[src/rtl/longest_run_tracker.sv]
// Measures the longest run of consecutive 1 bits (MSB first) across a framed byte stream.
// Result is presented one cycle after the last byte and held until out_ready; input stalls meanwhile.
module longest_run_tracker #(
  parameter int CW = 12
) (
  input  logic          clk,
  input  logic          reset_n,
  input  logic          in_valid,
  output logic          in_ready,
  input  logic [7:0]    in_data,
  input  logic          in_first,
  input  logic          in_last,
  output logic          out_valid,
  input  logic          out_ready,
  output logic [CW-1:0] out_maxrun,
  output logic [CW-1:0] out_bytes,
  output logic          err_restart
);

  localparam logic [1:0] IDLE  = 2'd0;
  localparam logic [1:0] ACCUM = 2'd1;
  localparam logic [1:0] DONE  = 2'd2;
  localparam logic [CW-1:0] SAT = '1;

  logic [1:0]    state;
  logic [CW-1:0] carry, maxrun, bytes;
  logic          take;
  logic [CW-1:0] base_carry, base_max, base_bytes;
  logic [CW-1:0] cand, nxt_carry, nxt_max, nxt_bytes;

  function automatic logic [3:0] lead_ones(input logic [7:0] d);
    logic [3:0] n;
    logic       stop;
    n    = 4'd0;
    stop = 1'b0;
    for (int i = 7; i >= 0; i--) begin
      if (!d[i]) stop = 1'b1;
      else if (!stop) n = n + 4'd1;
    end
    return n;
  endfunction

  function automatic logic [3:0] trail_ones(input logic [7:0] d);
    logic [3:0] n;
    logic       stop;
    n    = 4'd0;
    stop = 1'b0;
    for (int i = 0; i < 8; i++) begin
      if (!d[i]) stop = 1'b1;
      else if (!stop) n = n + 4'd1;
    end
    return n;
  endfunction

  function automatic logic [3:0] inner_run(input logic [7:0] d);
    logic [3:0] run, best;
    run  = 4'd0;
    best = 4'd0;
    for (int i = 0; i < 8; i++) begin
      run = d[i] ? run + 4'd1 : 4'd0;
      if (run > best) best = run;
    end
    return best;
  endfunction

  function automatic logic [CW-1:0] sat_add(input logic [CW-1:0] a, input logic [CW-1:0] b);
    logic [CW:0] s;
    s = {1'b0, a} + {1'b0, b};
    return s[CW] ? SAT : s[CW-1:0];
  endfunction

  function automatic logic [CW-1:0] max2(input logic [CW-1:0] a, input logic [CW-1:0] b);
    return (a > b) ? a : b;
  endfunction

  assign in_ready    = reset_n && (state != DONE);
  assign out_valid   = (state == DONE);
  assign out_maxrun  = maxrun;
  assign out_bytes   = bytes;

  // In IDLE only a first byte opens a frame; other bytes are swallowed without effect.
  always_comb begin
    take       = in_valid && in_ready && ((state == ACCUM) || in_first);
    base_carry = in_first ? '0 : carry;
    base_max   = in_first ? '0 : maxrun;
    base_bytes = in_first ? '0 : bytes;
    if (in_data == 8'hFF) begin
      cand      = sat_add(base_carry, CW'(8));
      nxt_carry = cand;
    end else begin
      cand      = max2(sat_add(base_carry, CW'(lead_ones(in_data))), CW'(inner_run(in_data)));
      nxt_carry = CW'(trail_ones(in_data));
    end
    nxt_max   = max2(base_max, cand);
    nxt_bytes = sat_add(base_bytes, CW'(1));
  end

  always_ff @(posedge clk or negedge reset_n) begin
    if (!reset_n) begin
      state       <= IDLE;
      carry       <= '0;
      maxrun      <= '0;
      bytes       <= '0;
      err_restart <= 1'b0;
    end else begin
      err_restart <= take && in_first && (state == ACCUM);
      if (take) begin
        carry  <= nxt_carry;
        maxrun <= nxt_max;
        bytes  <= nxt_bytes;
        state  <= in_last ? DONE : ACCUM;
      end else if ((state == DONE) && out_ready) begin
        state <= IDLE;
      end
    end
  end

endmodule

[config.mk]
export PLATFORM = ihp-sg13g2
export DESIGN_NAME = longest_run_tracker
export DESIGN_NICKNAME = d
export VERILOG_FILES = /design/src/rtl/longest_run_tracker.sv
export SDC_FILE = /design/constraint.sdc
export NUM_CORES = 1
export LEC_CHECK = 0
export ABC_AREA = 1
export BUFFER_PORTS_ARGS = -buffer_cell sg13g2_buf_4
export CELL_PAD_IN_SITES_DETAIL_PLACEMENT = 0
export CELL_PAD_IN_SITES_GLOBAL_PLACEMENT = 2
export CORE_ASPECT_RATIO = 0.7
export CORE_UTILIZATION = 33
export DETAILED_ROUTE_END_ITERATION = 8
export GPL_TIMING_DRIVEN = 1
export PLACE_DENSITY = 0.76
export SYNTH_ARGS = -nofsm -noshare
export SYNTH_HDL_FRONTEND = slang
export SYNTH_SLANG_ARGS = --single-unit
[constraint.sdc]
create_clock -name clk -period 3.5 [get_ports clk]
set_input_delay 1.05 -clock clk [delete_from_list [all_inputs] [get_ports clk]]
set_output_delay 1.05 -clock clk [all_outputs]
set_load 0.03 [all_outputs]
; ---- Word level (Yosys, flattened, before mapping)
; Cells that the tools add are included.
[word_totals]
ff_bits = 39
word_cells = 160
out_inout_bits = 27
inputBits = 14
[classes]
n_reduce_logical = 8
magnitude_cmp = 10
add_sub_neg = 24
muxes = 109
n_eq_ne = 4
[ops]
columns = cell, n
row1 = 4-bit two-way mux, 65
row2 = 12-bit two-way mux, 10
row3 = 4-bit by 1-bit adder with 4-bit output (second input constant), 21
row4 = 1-bit two-way mux, 31
row5 = 4-bit greater-than comparator, 7
row6 = 12-bit by 1-bit adder with 13-bit output (second input constant), 1
row7 = 12-bit by 4-bit adder with 13-bit output, 1
row8 = 12-bit by 4-bit adder with 13-bit output (second input constant), 1
row9 = 12-bit greater-than comparator, 1
row10 = 12-bit by 4-bit greater-than comparator with 1-bit output, 1
row11 = 8-bit equality test (second input constant), 1
row12 = 1-bit logical AND, 6
row13 = 2-bit two-way mux, 3
row14 = 4-bit by 1-bit greater-than comparator with 1-bit output (second input constant), 1
row15 = 2-bit by 1-bit equality test with 1-bit output (second input constant), 1
row16 = 2-bit equality test (second input constant), 1
row17 = 2-bit != test (second input constant), 1
row18 = 2-bit nonzero test, 1
row19 = 1-bit logical OR, 1

; ---- Depth between registers and ports, before layout
; Gate-level depths: netlist of the first run.
[depth]
word_depth = 37
depth_mapped = 44
ltp_nobuf = 42

; ---- Least setup slack after synthesis of the first run
; OpenSTA, ideal clock, no wires.
[synth_path]
path_type = input port to flip-flop
start = input in_data[3]
end = register maxrun[0], in the netlist out_maxrun[0]
n_path_buf = 2
slack_ns = -0.068
path_stages = 33
required_time_ns = 3.381
setup_time_ns = 0.119
t_arrival_ns = 3.448
cell_sequence = buf_8 o21ai_1 a21oi_2 inv_1 a21oi_2 nand3_1 nand2_1 xnor2_1 nor2b_1 a21oi_2 nor2_2 a21oi_2 nor2_2 inv_2 nor2_1 inv_2 nor2_2 a21oi_1 nor2_1 nand4_1 nor3_2 nand2_2 nand2b_2 nand2_2 nand2b_2 nand2_2 a21oi_1 nand4_1 nand2_2 buf_8 nand2_1 nand3_1 nand2_1
[synth_between]
elab_chain_len = 21
word_cells_on_any_way = 52
classes_between = add/sub: 8 / order compare: 7 / eq/ne: 1 / mux: 36
[synth_rtl]
columns = item, line
row1 = from (decl), 10  ; input logic [7:0] in_data,
row2 = 4-bit two-way mux (on tied branches), "37, 60"
row3 = 4-bit two-way mux or 4-bit greater-than comparator (tied branches), "87, 61"
row4 = 4-bit by 1-bit adder with 4-bit output or 4-bit two-way mux (tied branches), "38, 61"
row5 = 4-bit two-way mux (on tied branches), "38, 87"
row6 = 4-bit two-way mux or 4-bit greater-than comparator (tied branches), "37, 61"
row7 = 4-bit two-way mux (on tied branches), "87, 61"
row8 = 4-bit by 1-bit adder with 4-bit output or 4-bit two-way mux (tied branches), "38, 87"
row9 = 4-bit two-way mux or 4-bit greater-than comparator (tied branches), "38, 61"
row10 = [5 not listed], n/a
row11 = 4-bit two-way mux or 4-bit greater-than comparator (tied branches), "87, 61"
row12 = 12-bit by 4-bit adder with 13-bit output or 4-bit two-way mux (tied branches), "68, 61"
row13 = 12-bit two-way mux or 4-bit two-way mux (tied branches), "69, 87"
row14 = 12-bit by 4-bit greater-than comparator with 1-bit output, 73  ; return (a > b) ? a : b;
row15 = 12-bit two-way mux, 73
row16 = 12-bit two-way mux *, 87  ; if (in_data == 8'hFF) begin
row17 = 12-bit greater-than comparator, 73
row18 = 12-bit two-way mux *, 73
row19 = to (signal assigned), 109  ; maxrun <= nxt_max;
row20 = to (decl), 26  ; logic [CW-1:0] carry, maxrun, bytes;
; Mark *: on every way between the ends. The rest lies on a longest branch, timed or not. The select of a mux whose other input is x is not followed.
; A chain may end at the register's enable or synchronous reset.

; ---- Final worst setup path of the first run
[layout_path]
start = input in_data[3]
end = register maxrun[5], in the netlist out_maxrun[5]
; Same word-level chain as after synthesis.

==> results of run 1 <==
[state kept, by name (all words and copies together), names as in the netlist]
signal	count
out_maxrun	12
err_restart	1
out_bytes	12
carry	12
state	2
[power breakdown]
part | total [W] | internal (W) | switching, W
clock network | 0.000310 | 0.000189 | 0.000120
registers | 0.000834 | 0.000778 | 0.0000555
logic | 0.00103 | 0.000471 | 0.000562
[area by class of cell]
type	instances	area, um2
inverters	98	546.1
repair buffers	210	2010
clock inverters	1	5.443
flip-flops and latches	39	1911
clock buffers	9	212.3
multi-input cells	418	3894
fillers	1234	10360
[layout by cell type, fill, tap and decap left out]
cell      instances
nor2b_1           6
buf_16            4
a21oi_2          13
inv_2             7
buf_2             5
nand2b_2          7
inv_1            92
buf_8            12
nor2b_2           2
nand4_1           2
nor3_2            2
xnor2_1           8
nor2_2           14
nand2_2          53
and2_1            1
dfrbpq_1         39
xor2_1            3
buf_1           160
nand3b_1          1
nor4_2            1
a21oi_1          29
o21ai_1          48
nand3_1          56
a22oi_1          13
nand2_1          92
buf_4            38
nor2_1           55
nor4_1            1
a21o_1            3
nor3_1            3
nand2b_1          5
[layer usage]
metal / global-route usage [%] / vias up / wire length (um)
Metal5: 0 / - / 0
Metal4: 0.07212 / 0 / 170
Metal3: 12.14 / 36 / 7280
Metal2: 14.24 / 1769 / 7162
Metal1: - / 2244 / -
[logic make-up after synthesis]
group | Yosys count | synth area share (%)
AND/OR/NAND/NOR | 301 | 39.51
XOR/XNOR | 11 | 2.457
flip-flops | 39 | 29.40
buffers and inverters | 114 | 12.56
AO/OA/AOI/OAI | 106 | 16.07
[per-stage QoR]
| stage | std cells | worst slack, ns |
|---|---|---|
| detailed placement | 743 | -0.3776 |
| global placement | 743 | -0.2652 |
| floorplan | 571 | -0.02278 |
| CTS | 767 | -0.1040 |
| finish | 775 | -0.1423 |
| global route | 775 | -0.4423 |
[cells in the mapped netlist (all sizes together)]
| master | n | area share [%] |
|---|---|---|
| nor3 | 5 | 0.92 |
| nand3 | 56 | 7.8 |
| dfrbpq | 39 | 29 |
| buf | 16 | 4.2 |
| xnor2 | 8 | 1.8 |
| and2 | 1 | 0.14 |
| inv | 98 | 8.4 |
| nor2 | 69 | 8.2 |
| xor2 | 3 | 0.67 |
| a22oi | 13 | 2.2 |
| nand4 | 2 | 0.34 |
| nand2 | 145 | 18 |
| nor2b | 8 | 1.2 |
| a21oi | 42 | 6.6 |
| nand3b | 1 | 0.20 |
| nand2b | 12 | 2.2 |
| nor4 | 2 | 0.34 |
| o21ai | 48 | 6.7 |
| a21o | 3 | 0.59 |
[worst paths after layout]
path / startpoint / endpoint / slack, ns / cells past startpoint
setup / recovery: in_data[3] / out_maxrun[5] / -0.14 / 40
hold / removal: state[1] / err_restart / 0.27 / 1
setup reg to reg: carry[7] / out_maxrun[5] / 0.86 / 29
hold reg to reg: state[1] / err_restart / 0.27 / 1
max in group asynchronous: reset_n / carry[5] / 1.66 / 4
min in group asynchronous: reset_n / out_bytes[11] / 1.09 / 1
[worst max-delay path: cells and delay by family]
family / cells / cell delay (ns)
buffers and inverters: 7 / 0.54
and+or+nand+nor: 31 / 1.93
AOI/OAI and AO/OA: 2 / 0.16
[repair_timing]
item | CTS | global route
pin swaps | 26 | 22
setup buffers | 14 | 8
gates resized for setup | 22 | 12
hold buffers | 0 | 0
endpoints found under the hold margin | 0 | 0
setup endpoints to repair | 11 | 11
==> metrics.yaml, run 1 <==
drt-total-wl_um: 14610
die_w_um: 202.7
hold_violations: 0
grt_usage_pct: 6.574
tightestPinTransition_ns: 0.3908
max_slew_margin_pct: 84.41
placed_area_mm2: 0.007978
gp_congestion: 0.4650
rows: 30
syn-cell-area_mm2: 0.006499
fp.dieH_um: 152.4
drt_iter0_markers: 95
pin_count: 41
vias_per_cell: 5.225
cts.sinks: 39
setup_tns_ns: -1.441
start_util_pct: 34.31
vias: 4049
area_growth_syn_to_layout_pct: 31.99
fin_worst_skew_ns: 0.002880
cellPowerDensity_mw_per_mm2: 253.9
min_period_over_period_pct: 104.1
min_path_type: "flip-flop to flip-flop"
avgRoutedWirePerCell_um: 18.86
fin_total_pwr_w: 0.002178
clk_path_buf_depth: 2
nets: 790
post_synth_num_cell_types: 30
tritoncts: "done"
drtAntennaViolNets: 0
syn_inst: 571
utilization_pct: 45.29
clockRootBuffer: "buf_8"
max_stage_delay_ns: 0.13
core_mm2: 0.01894
firstDrtPassIters: 4
violations: "negative setup slack"
yosys_warnings: 1
grt_max_degree: 9
clk_latency_ns: 0.17
overflow: 0
rsz0062_at_grt: "yes"
synth_seq_cells: 39
die_area_mm2: 0.03090
ir_drop_mv: 5.247
grt_first_pass_wirelength_um: 24270
maxCapViolations: 0
tap_cells: 0
htree_levels: 3
layout-drive-gt1-share_pct: 20.39
period_needed_ns: 3.642
route.detailed.drc: 0
slowest_stage: "nand3_1"
finalMaxSlewViolations: 0
critPathMaxFanout: 7
n_antenna_cell: 0
yosysSeqAreaShare_pct: 29.40
post_synth.cell_area_avg_um2: 11.38
cts_buffers: 9
cts.clk_slew.worst_paths_ns: 0.03
cp.required_ns: 3.56
path_class: "input pin to flip-flop"
antenna_found_initial: 0
fmax_ghz: 0.2746
setup_viol: 11
port-buffer-count: 40
status: "finished with violations"
drv_fanout: 0
critPathLaunchType: "input pin"
dp_hpwl_um: 11950
fin_worst_hold_slack_ns: 0.2678
cellLeakagePower_nw: 687.8
syn-num-nets: 585
critical_path_arrival_ns: 3.70
crit_top_cell: "nand2_2"
setup_slack_ns: -0.1423
grt_pass1_vias: 4338
cp-end-kind: "flip-flop"
fin_area_mm2: 0.008578
(Power assumes the default switching activity.)
==> inputs of run 2 (changes only) <==
==> constraint.sdc (replaced) <==
create_clock -name clk -period 3.5 [get_ports clk]
set_input_delay 0.175 -clock clk [delete_from_list [all_inputs] [get_ports clk]]
set_output_delay 0.175 -clock clk [all_outputs]
set_load 0.03 [all_outputs]
==> metrics.yaml, run 2 (synthesized netlist as in run 1, its figures left out) <==
status: "complete, no violations"
die_area_mm2: 0.03090  # unchanged
clockRootBuffer: "buf_8"
die_w_um: 202.7  # unchanged
core_mm2: 0.01894  # unchanged
r2r_cells: 30  # +3.4%
dr_wl_metal4_um: 90  # -47%
preCtsSetupSlack_ns: 0.1952  # +0.5728 ns
cp.required_ns: 3.56  # about the same
crit_start: "in_data[3]"
min_path_type: "input pin to flip-flop"
tightestPinTransition_ns: 0.3336  # -0.05725 ns
drt_iter0_markers: 121  # +27%
vias_per_cell: 5.571  # +6.6%
postCtsHoldBufs: 0  # unchanged
grt_first_pass_wirelength_um: 22390  # -7.7%
maxCapViolations: 0  # unchanged
cts.clk_slew.worst_paths_ns: 0.03  # about the same
critPathTopFamily: "simple AND/OR/NAND/NOR gates"
nFillCells: 1285  # +4.1%
r2r_start: "carry[2]"
htree_levels: 3  # unchanged
area_growth_syn_to_layout_pct: 12.12
min_period_over_period_pct: 89.67  # -14 points
hold_path_startpoint: "in_last"
drv_fanout: 0  # unchanged
rows: 30  # unchanged
rsz0062_at_grt: "no"
critPathMaxFanout: 8  # +1
cellPowerDensity_mw_per_mm2: 278.8  # +9.8%
placedCellCount: 622  # -16%
grt_max_degree: 9  # unchanged
firstDrtPassIters: 4  # unchanged
gp_congestion: 0.4692  # +0.90%
grt_pass1_vias: 3837  # -12%
critPathBufInv: 5  # -2
clk_latency_ns: 0.18  # about the same
crit_end: "out_maxrun[6]"
nets: 653  # -17%
cp-end-kind: "flip-flop"
cellLeakagePower_nw: 752.1  # +9.3%
setup_slack_ns: 0.3614  # +0.5037 ns
final_common_cell: "nand2_1"
rr_endpoint: "out_maxrun[6]"
setup_viol: 0  # -11
wirelength_metal2_um: 6108  # -15%
start_util_pct: 34.31  # unchanged
drt-total-wl_um: 13600  # -6.9%
layout-drive-gt1-share_pct: 19.12  # -1.3 points
path_class: "input pin to flip-flop"
finalMaxSlewViolations: 0  # unchanged
overflow: 0  # unchanged
hold_violations: 0  # unchanged
grt_usage_pct: 6.134  # -0.44 points
n_antenna_cell: 0  # unchanged
fp.dieH_um: 152.4  # unchanged
dp_hpwl_um: 11250  # -5.8%
clk_path_buf_depth: 2  # unchanged
wl_metal3_um: 7404  # +1.7%
utilization_pct: 38.47  # -6.8 points
route.detailed.drc: 0  # unchanged
avgRoutedWirePerCell_um: 21.32  # +13%
fin_worst_skew_ns: 0.002528  # -0.0003521 ns
worstSetupPathDepth: 41  # +2.5%
drtAntennaViolNets: 0  # unchanged
layoutNonFillerInstCount: 638  # -18%
period_needed_ns: 3.139  # -0.5037 ns
r2r_slack_ns: 0.58  # -0.28 ns
pin_count: 41  # unchanged
port-buffer-count: 40  # unchanged
critPathLaunchType: "input pin"
tap_cells: 0  # unchanged
max_slew_margin_pct: 86.70  # +2.3 points
slowest_stage: "o21ai_1"
final_cell_mix: "nand2_1 (108), inv_1 (92), nor2_1 (61), nand3_1 (56), o21ai_1 (48)"
antenna_found_initial: 0  # unchanged
ir_drop_mv: 10.59  # +100%
tritoncts: "done"
fmax_ghz: 0.3186  # +16%
max_stage_delay_ns: 0.20  # +0.07 ns
crit_top_cell: "nand2_2"
cts_buffers: 9  # unchanged
setup_tns_ns: 0  # +1.441 ns
vias: 3554  # -12%
critical_path_arrival_ns: 3.20  # -0.50 ns
cts.sinks: 39  # unchanged
## run 2: cell count changes in the layout (fill, tap and decap cells not counted), moves of 2 or more
| cell | delta |
|---|---|
| a21oi_2 | -4 |
| nor2_2 | -6 |
| buf_16 | -4 |
| buf_4 | +2 |
| nand2_2 | -16 |
| buf_1 | -130 |
| buf_2 | -3 |
| a21oi_1 | +4 |
| nand2_1 | +16 |
| nor2_1 | +6 |
| buf_8 | -2 |
## run 2: report_power, final
group	switching (W)	internal, W
clock	0.000125	0.000189
sequential	0.0000530	0.000778
combinational	0.000523	0.000363
## run 2: timing repair
action / 4_1_cts / 5_1_grt
gates resized for setup: 0 / 0
setup endpoints to repair: 0 / 2
hold endpoints to repair: 0 / 0
setup buffers: 0 / 6
## run 2: layout make-up
| type | instances | area, um2 | share of cell area, % |
|---|---|---|---|
| sequential | 39 | 1911 | 26.22 |
| timing repair buffer | 73 | 840.1 | 11.53 |
| multi-input combinational | 418 | 3772 | 51.77 |
| inverter | 98 | 546.1 | 7.495 |
| clock inverter | 1 | 5.443 | 0.07470 |
| clock buffer | 9 | 212.3 | 2.913 |
## run 2: per-layer routing
layer	share of wire, %	vias up	global-route usage [%]
Metal5	0	-	0
Metal4	0.66	0	0
Metal3	54	16	12.08
Metal2	45	1568	12.38
Metal1	-	1970	-
## run 2: worst min path at each step
stage / slack, ns / end / cells past startpoint
floorplan: 0.24 / err_restart / 1
global placement: 0.25 / err_restart / 1
detailed placement: 0.24 / err_restart / 1
CTS: 0.17 / state[1] / 3
global route: 0.17 / state[1] / 3
finish: 0.18 / state[1] / 3
## run 2: metrics by stage
stage	power [W]	hold WS, ns	area [um2]
3_3_place_gp	0.001729	0.2461	7022
3_5_place_dp	0.001725	0.2446	7022
4_1_cts	0.002047	0.1678	7239
5_1_grt	0.002167	0.1724	7287
6_report	0.002031	0.1818	7287
2_1_floorplan	0.001462	0.2386	6499
## run 2: worst reg2reg max path, delay by kind of cell, from the launching register on
kind | cells | stage delay (ns)
AO/OA/AOI/OAI | 3 | 0.17
XOR/XNOR | 1 | 0.13
buffers and inverters | 5 | 0.44
flip-flops | 1 | 0.19
AND/OR/NAND/NOR | 21 | 1.89
==> inputs of run 3 (changes only) <==
Settings changed: ABC_AREA 1 to not set, CORE_MARGIN set to 20, CORE_UTILIZATION 33 to 34, PLACE_DENSITY 0.76 to 0.75.
==> metrics.yaml, run 3 <==
status: "complete, no violations"
synth_top_area_share_pct: 25.76  # -3.6 points
fp.dieH_um: 163.6  # +7.3%
critPathLaunchType: "input pin"
worstPathCellList: "buf_4 -> buf_1 -> and2_1 -> a21o_1 -> o21ai_1 -> buf_1 -> nand2_2 -> o21ai_1 -> and2_1 -> nand4_1 -> and3_1 -> o21ai_1 -> nand3_1 -> nor3_1 -> nor4_2 -> o21ai_1 -> buf_1 -> mux2_1"
rows: 31  # +3.3%
setup_tns_ns: 0  # unchanged
start_util_pct: 35.93  # +1.6 points
yosysSeqAreaShare_pct: 25.76  # -3.6 points
vias: 4382  # +23%
fmax_ghz: 0.3180  # -0.18%
synth_seq_cells: 39  # unchanged
utilization_pct: 38.78  # +0.31 points
synth_flop_cell: "dfrbpq_1"
rsz0062_at_grt: "no"
vias_per_cell: 6.752  # +21%
post_synth.cell_area_avg_um2: 12.42  # +9.2%
syn_inst: 597  # +4.6%
cp.required_ns: 3.55  # about the same
max_stage_delay_ns: 0.34  # +0.14 ns
highest_layer: "Metal5"
preCtsSetupSlack_ns: 0.2070  # +0.01175 ns
setup_slack_ns: 0.3556  # -0.005789 ns
slowest_stage: "o21ai_1"
firstDrtPassIters: 4  # unchanged
cts.clk_slew.worst_paths_ns: 0.03  # about the same
drv_fanout: 0  # unchanged
ir_drop_mv: 2.294  # -78%
grt_pass1_vias: 4471  # +17%
critPathTopFamily: "simple AND/OR/NAND/NOR gates"
drtAntennaViolNets: 0  # unchanged
clk_path_buf_depth: 2  # unchanged
tap_cells: 0  # unchanged
layout-drive-gt1-share_pct: 10.02  # -9.1 points
pin_count: 41  # unchanged
postCtsHoldBufs: 0  # unchanged
avgRoutedWirePerCell_um: 26.27  # +23%
cts_resized: 0  # unchanged
cp-end-kind: "flip-flop"
maxCapViolations: 0  # unchanged
clockRootBuffer: "buf_8"
dr_wl_metal4_um: 402  # +350%
core_mm2: 0.02064  # +9.0%
syn-num-nets: 611  # +4.4%
grt_first_pass_wirelength_um: 27760  # +24%
max_slew_margin_pct: 83.14  # -3.6 points
grt_max_degree: 9  # unchanged
finalMaxSlewViolations: 0  # unchanged
n_antenna_cell: 0  # unchanged
synth_top_cell_by_area: "dfrbpq_1"
htree_levels: 3  # unchanged
crit_top_cell: "o21ai_1"
syn-cell-area_mm2: 0.007417  # +14%
yosys_warnings: 1  # unchanged
clk_latency_ns: 0.18  # about the same
nFillCells: 1371  # +6.7%
critical_path_arrival_ns: 3.20  # about the same
cellPowerDensity_mw_per_mm2: 189.1  # -32%
critPathMaxFanout: 8  # unchanged
path_class: "input pin to flip-flop"
wirelength_metal2_um: 7528  # +23%
yosys-top-cells-area: "dfrbpq_1 (26%), o21ai_1 (9.2%), a21oi_1 (7.8%)"
final_cell_mix: "o21ai_1 (75), a21oi_1 (64), nand2_1 (52), buf_1 (48), inv_1 (44)"
tightestPinTransition_ns: 0.4227  # +0.08909 ns
tritoncts: "done"
antenna_found_initial: 0  # unchanged
overflow: 0  # unchanged
fin_total_pwr_w: 0.001514  # -25%
fin_worst_skew_ns: 0.005645  # +0.003117 ns
grt_usage_pct: 6.599  # +0.46 points
final_common_cell: "o21ai_1"
post_synth_num_cell_types: 36  # +20%
setup_viol: 0  # unchanged
cts_setup_buffers: 0  # unchanged
area_growth_syn_to_layout_pct: 7.926
gp_congestion: 0.5128  # +9.3%
die_w_um: 216.5  # +6.8%
period_needed_ns: 3.144  # +0.005789 ns
synthTopCellsByCount: "o21ai_1 (75), a21oi_1 (64), nand2_1 (52), inv_1 (43), nor2_1 (41)"
cts.sinks: 39  # unchanged
drt-total-wl_um: 17050  # +25%
critPathBufInv: 4  # -1
nets: 664  # +1.7%
dp_hpwl_um: 13960  # +24%
route.detailed.drc: 0  # unchanged
hold_violations: 0  # unchanged
wl_metal3_um: 9106  # +23%
yosysMostFrequentCell: "o21ai_1"
drt_iter0_markers: 308  # +150%
min_path_type: "input pin to flip-flop"
die_area_mm2: 0.03542  # +15%
cts_buffers: 9  # unchanged
port-buffer-count: 40  # unchanged
cellLeakagePower_nw: 818.4  # +8.8%
min_period_over_period_pct: 89.84  # +0.17 points
run 3: cell type report:
cell class                      count  area, um2  share of cell area (%)
Multi-Input combinational cell    469       4714                   58.88
Sequential cell                    39       1911                   23.87
Timing Repair Buffer               88      929.0                   11.60
Inverter                           43      234.1                   2.924
Clock buffer                        9      212.3                   2.652
Clock inverter                      1      5.443                 0.06800
run 3: worst paths after layout:
check | startpoint | end | slack [ns] | cells past startpoint
min reg2reg | state[1] | err_restart | 0.30 | 1
max reg2reg | carry[0] | out_maxrun[9] | 0.42 | 16
max | in_data[5] | out_maxrun[9] | 0.36 | 18
max in group asynchronous | reset_n | out_bytes[1] | 2.50 | 4
min | in_last | state[0] | 0.15 | 2
min in group asynchronous | reset_n | out_bytes[6] | 0.45 | 2
run 3: stage by stage:
| step | hold slack (ns) | area [um2] | instances |
|---|---|---|---|
| final | 0.1481 | 8005 | 649 |
| after global routing | 0.1350 | 8005 | 649 |
| after CTS | 0.1316 | 8005 | 649 |
| after detailed placement | 0.2969 | 7787 | 639 |
| after global placement | 0.2869 | 7787 | 639 |
| after floorplan | 0.2473 | 7417 | 597 |
run 3: layer usage:
layer   global-route usage (%)  up-vias
Metal3                   12.76       96
Metal5                       0        -
Metal4                       0        2
Metal2                   13.66     2051
Metal1                       -     2233
run 3: power by group:
group,switching (W),internal [W]
logic,0.000254,0.000199
clock network,0.000123,0.000189
registers,0.0000550,0.000692
run 3: logic make-up (layout without fill, tap and decap cells):
group                     Yosys count  count (layout)  synth area share [%]
muxes                              17              17                 4.159
buffers and inverters              89             141                 10.69
DFF                                39              39                 25.76
and+or+nand+nor                   247             247                 30.82
xor gates and xnor gates            9               9                 1.761
AOI/OAI and AO/OA                 196             196                 26.80
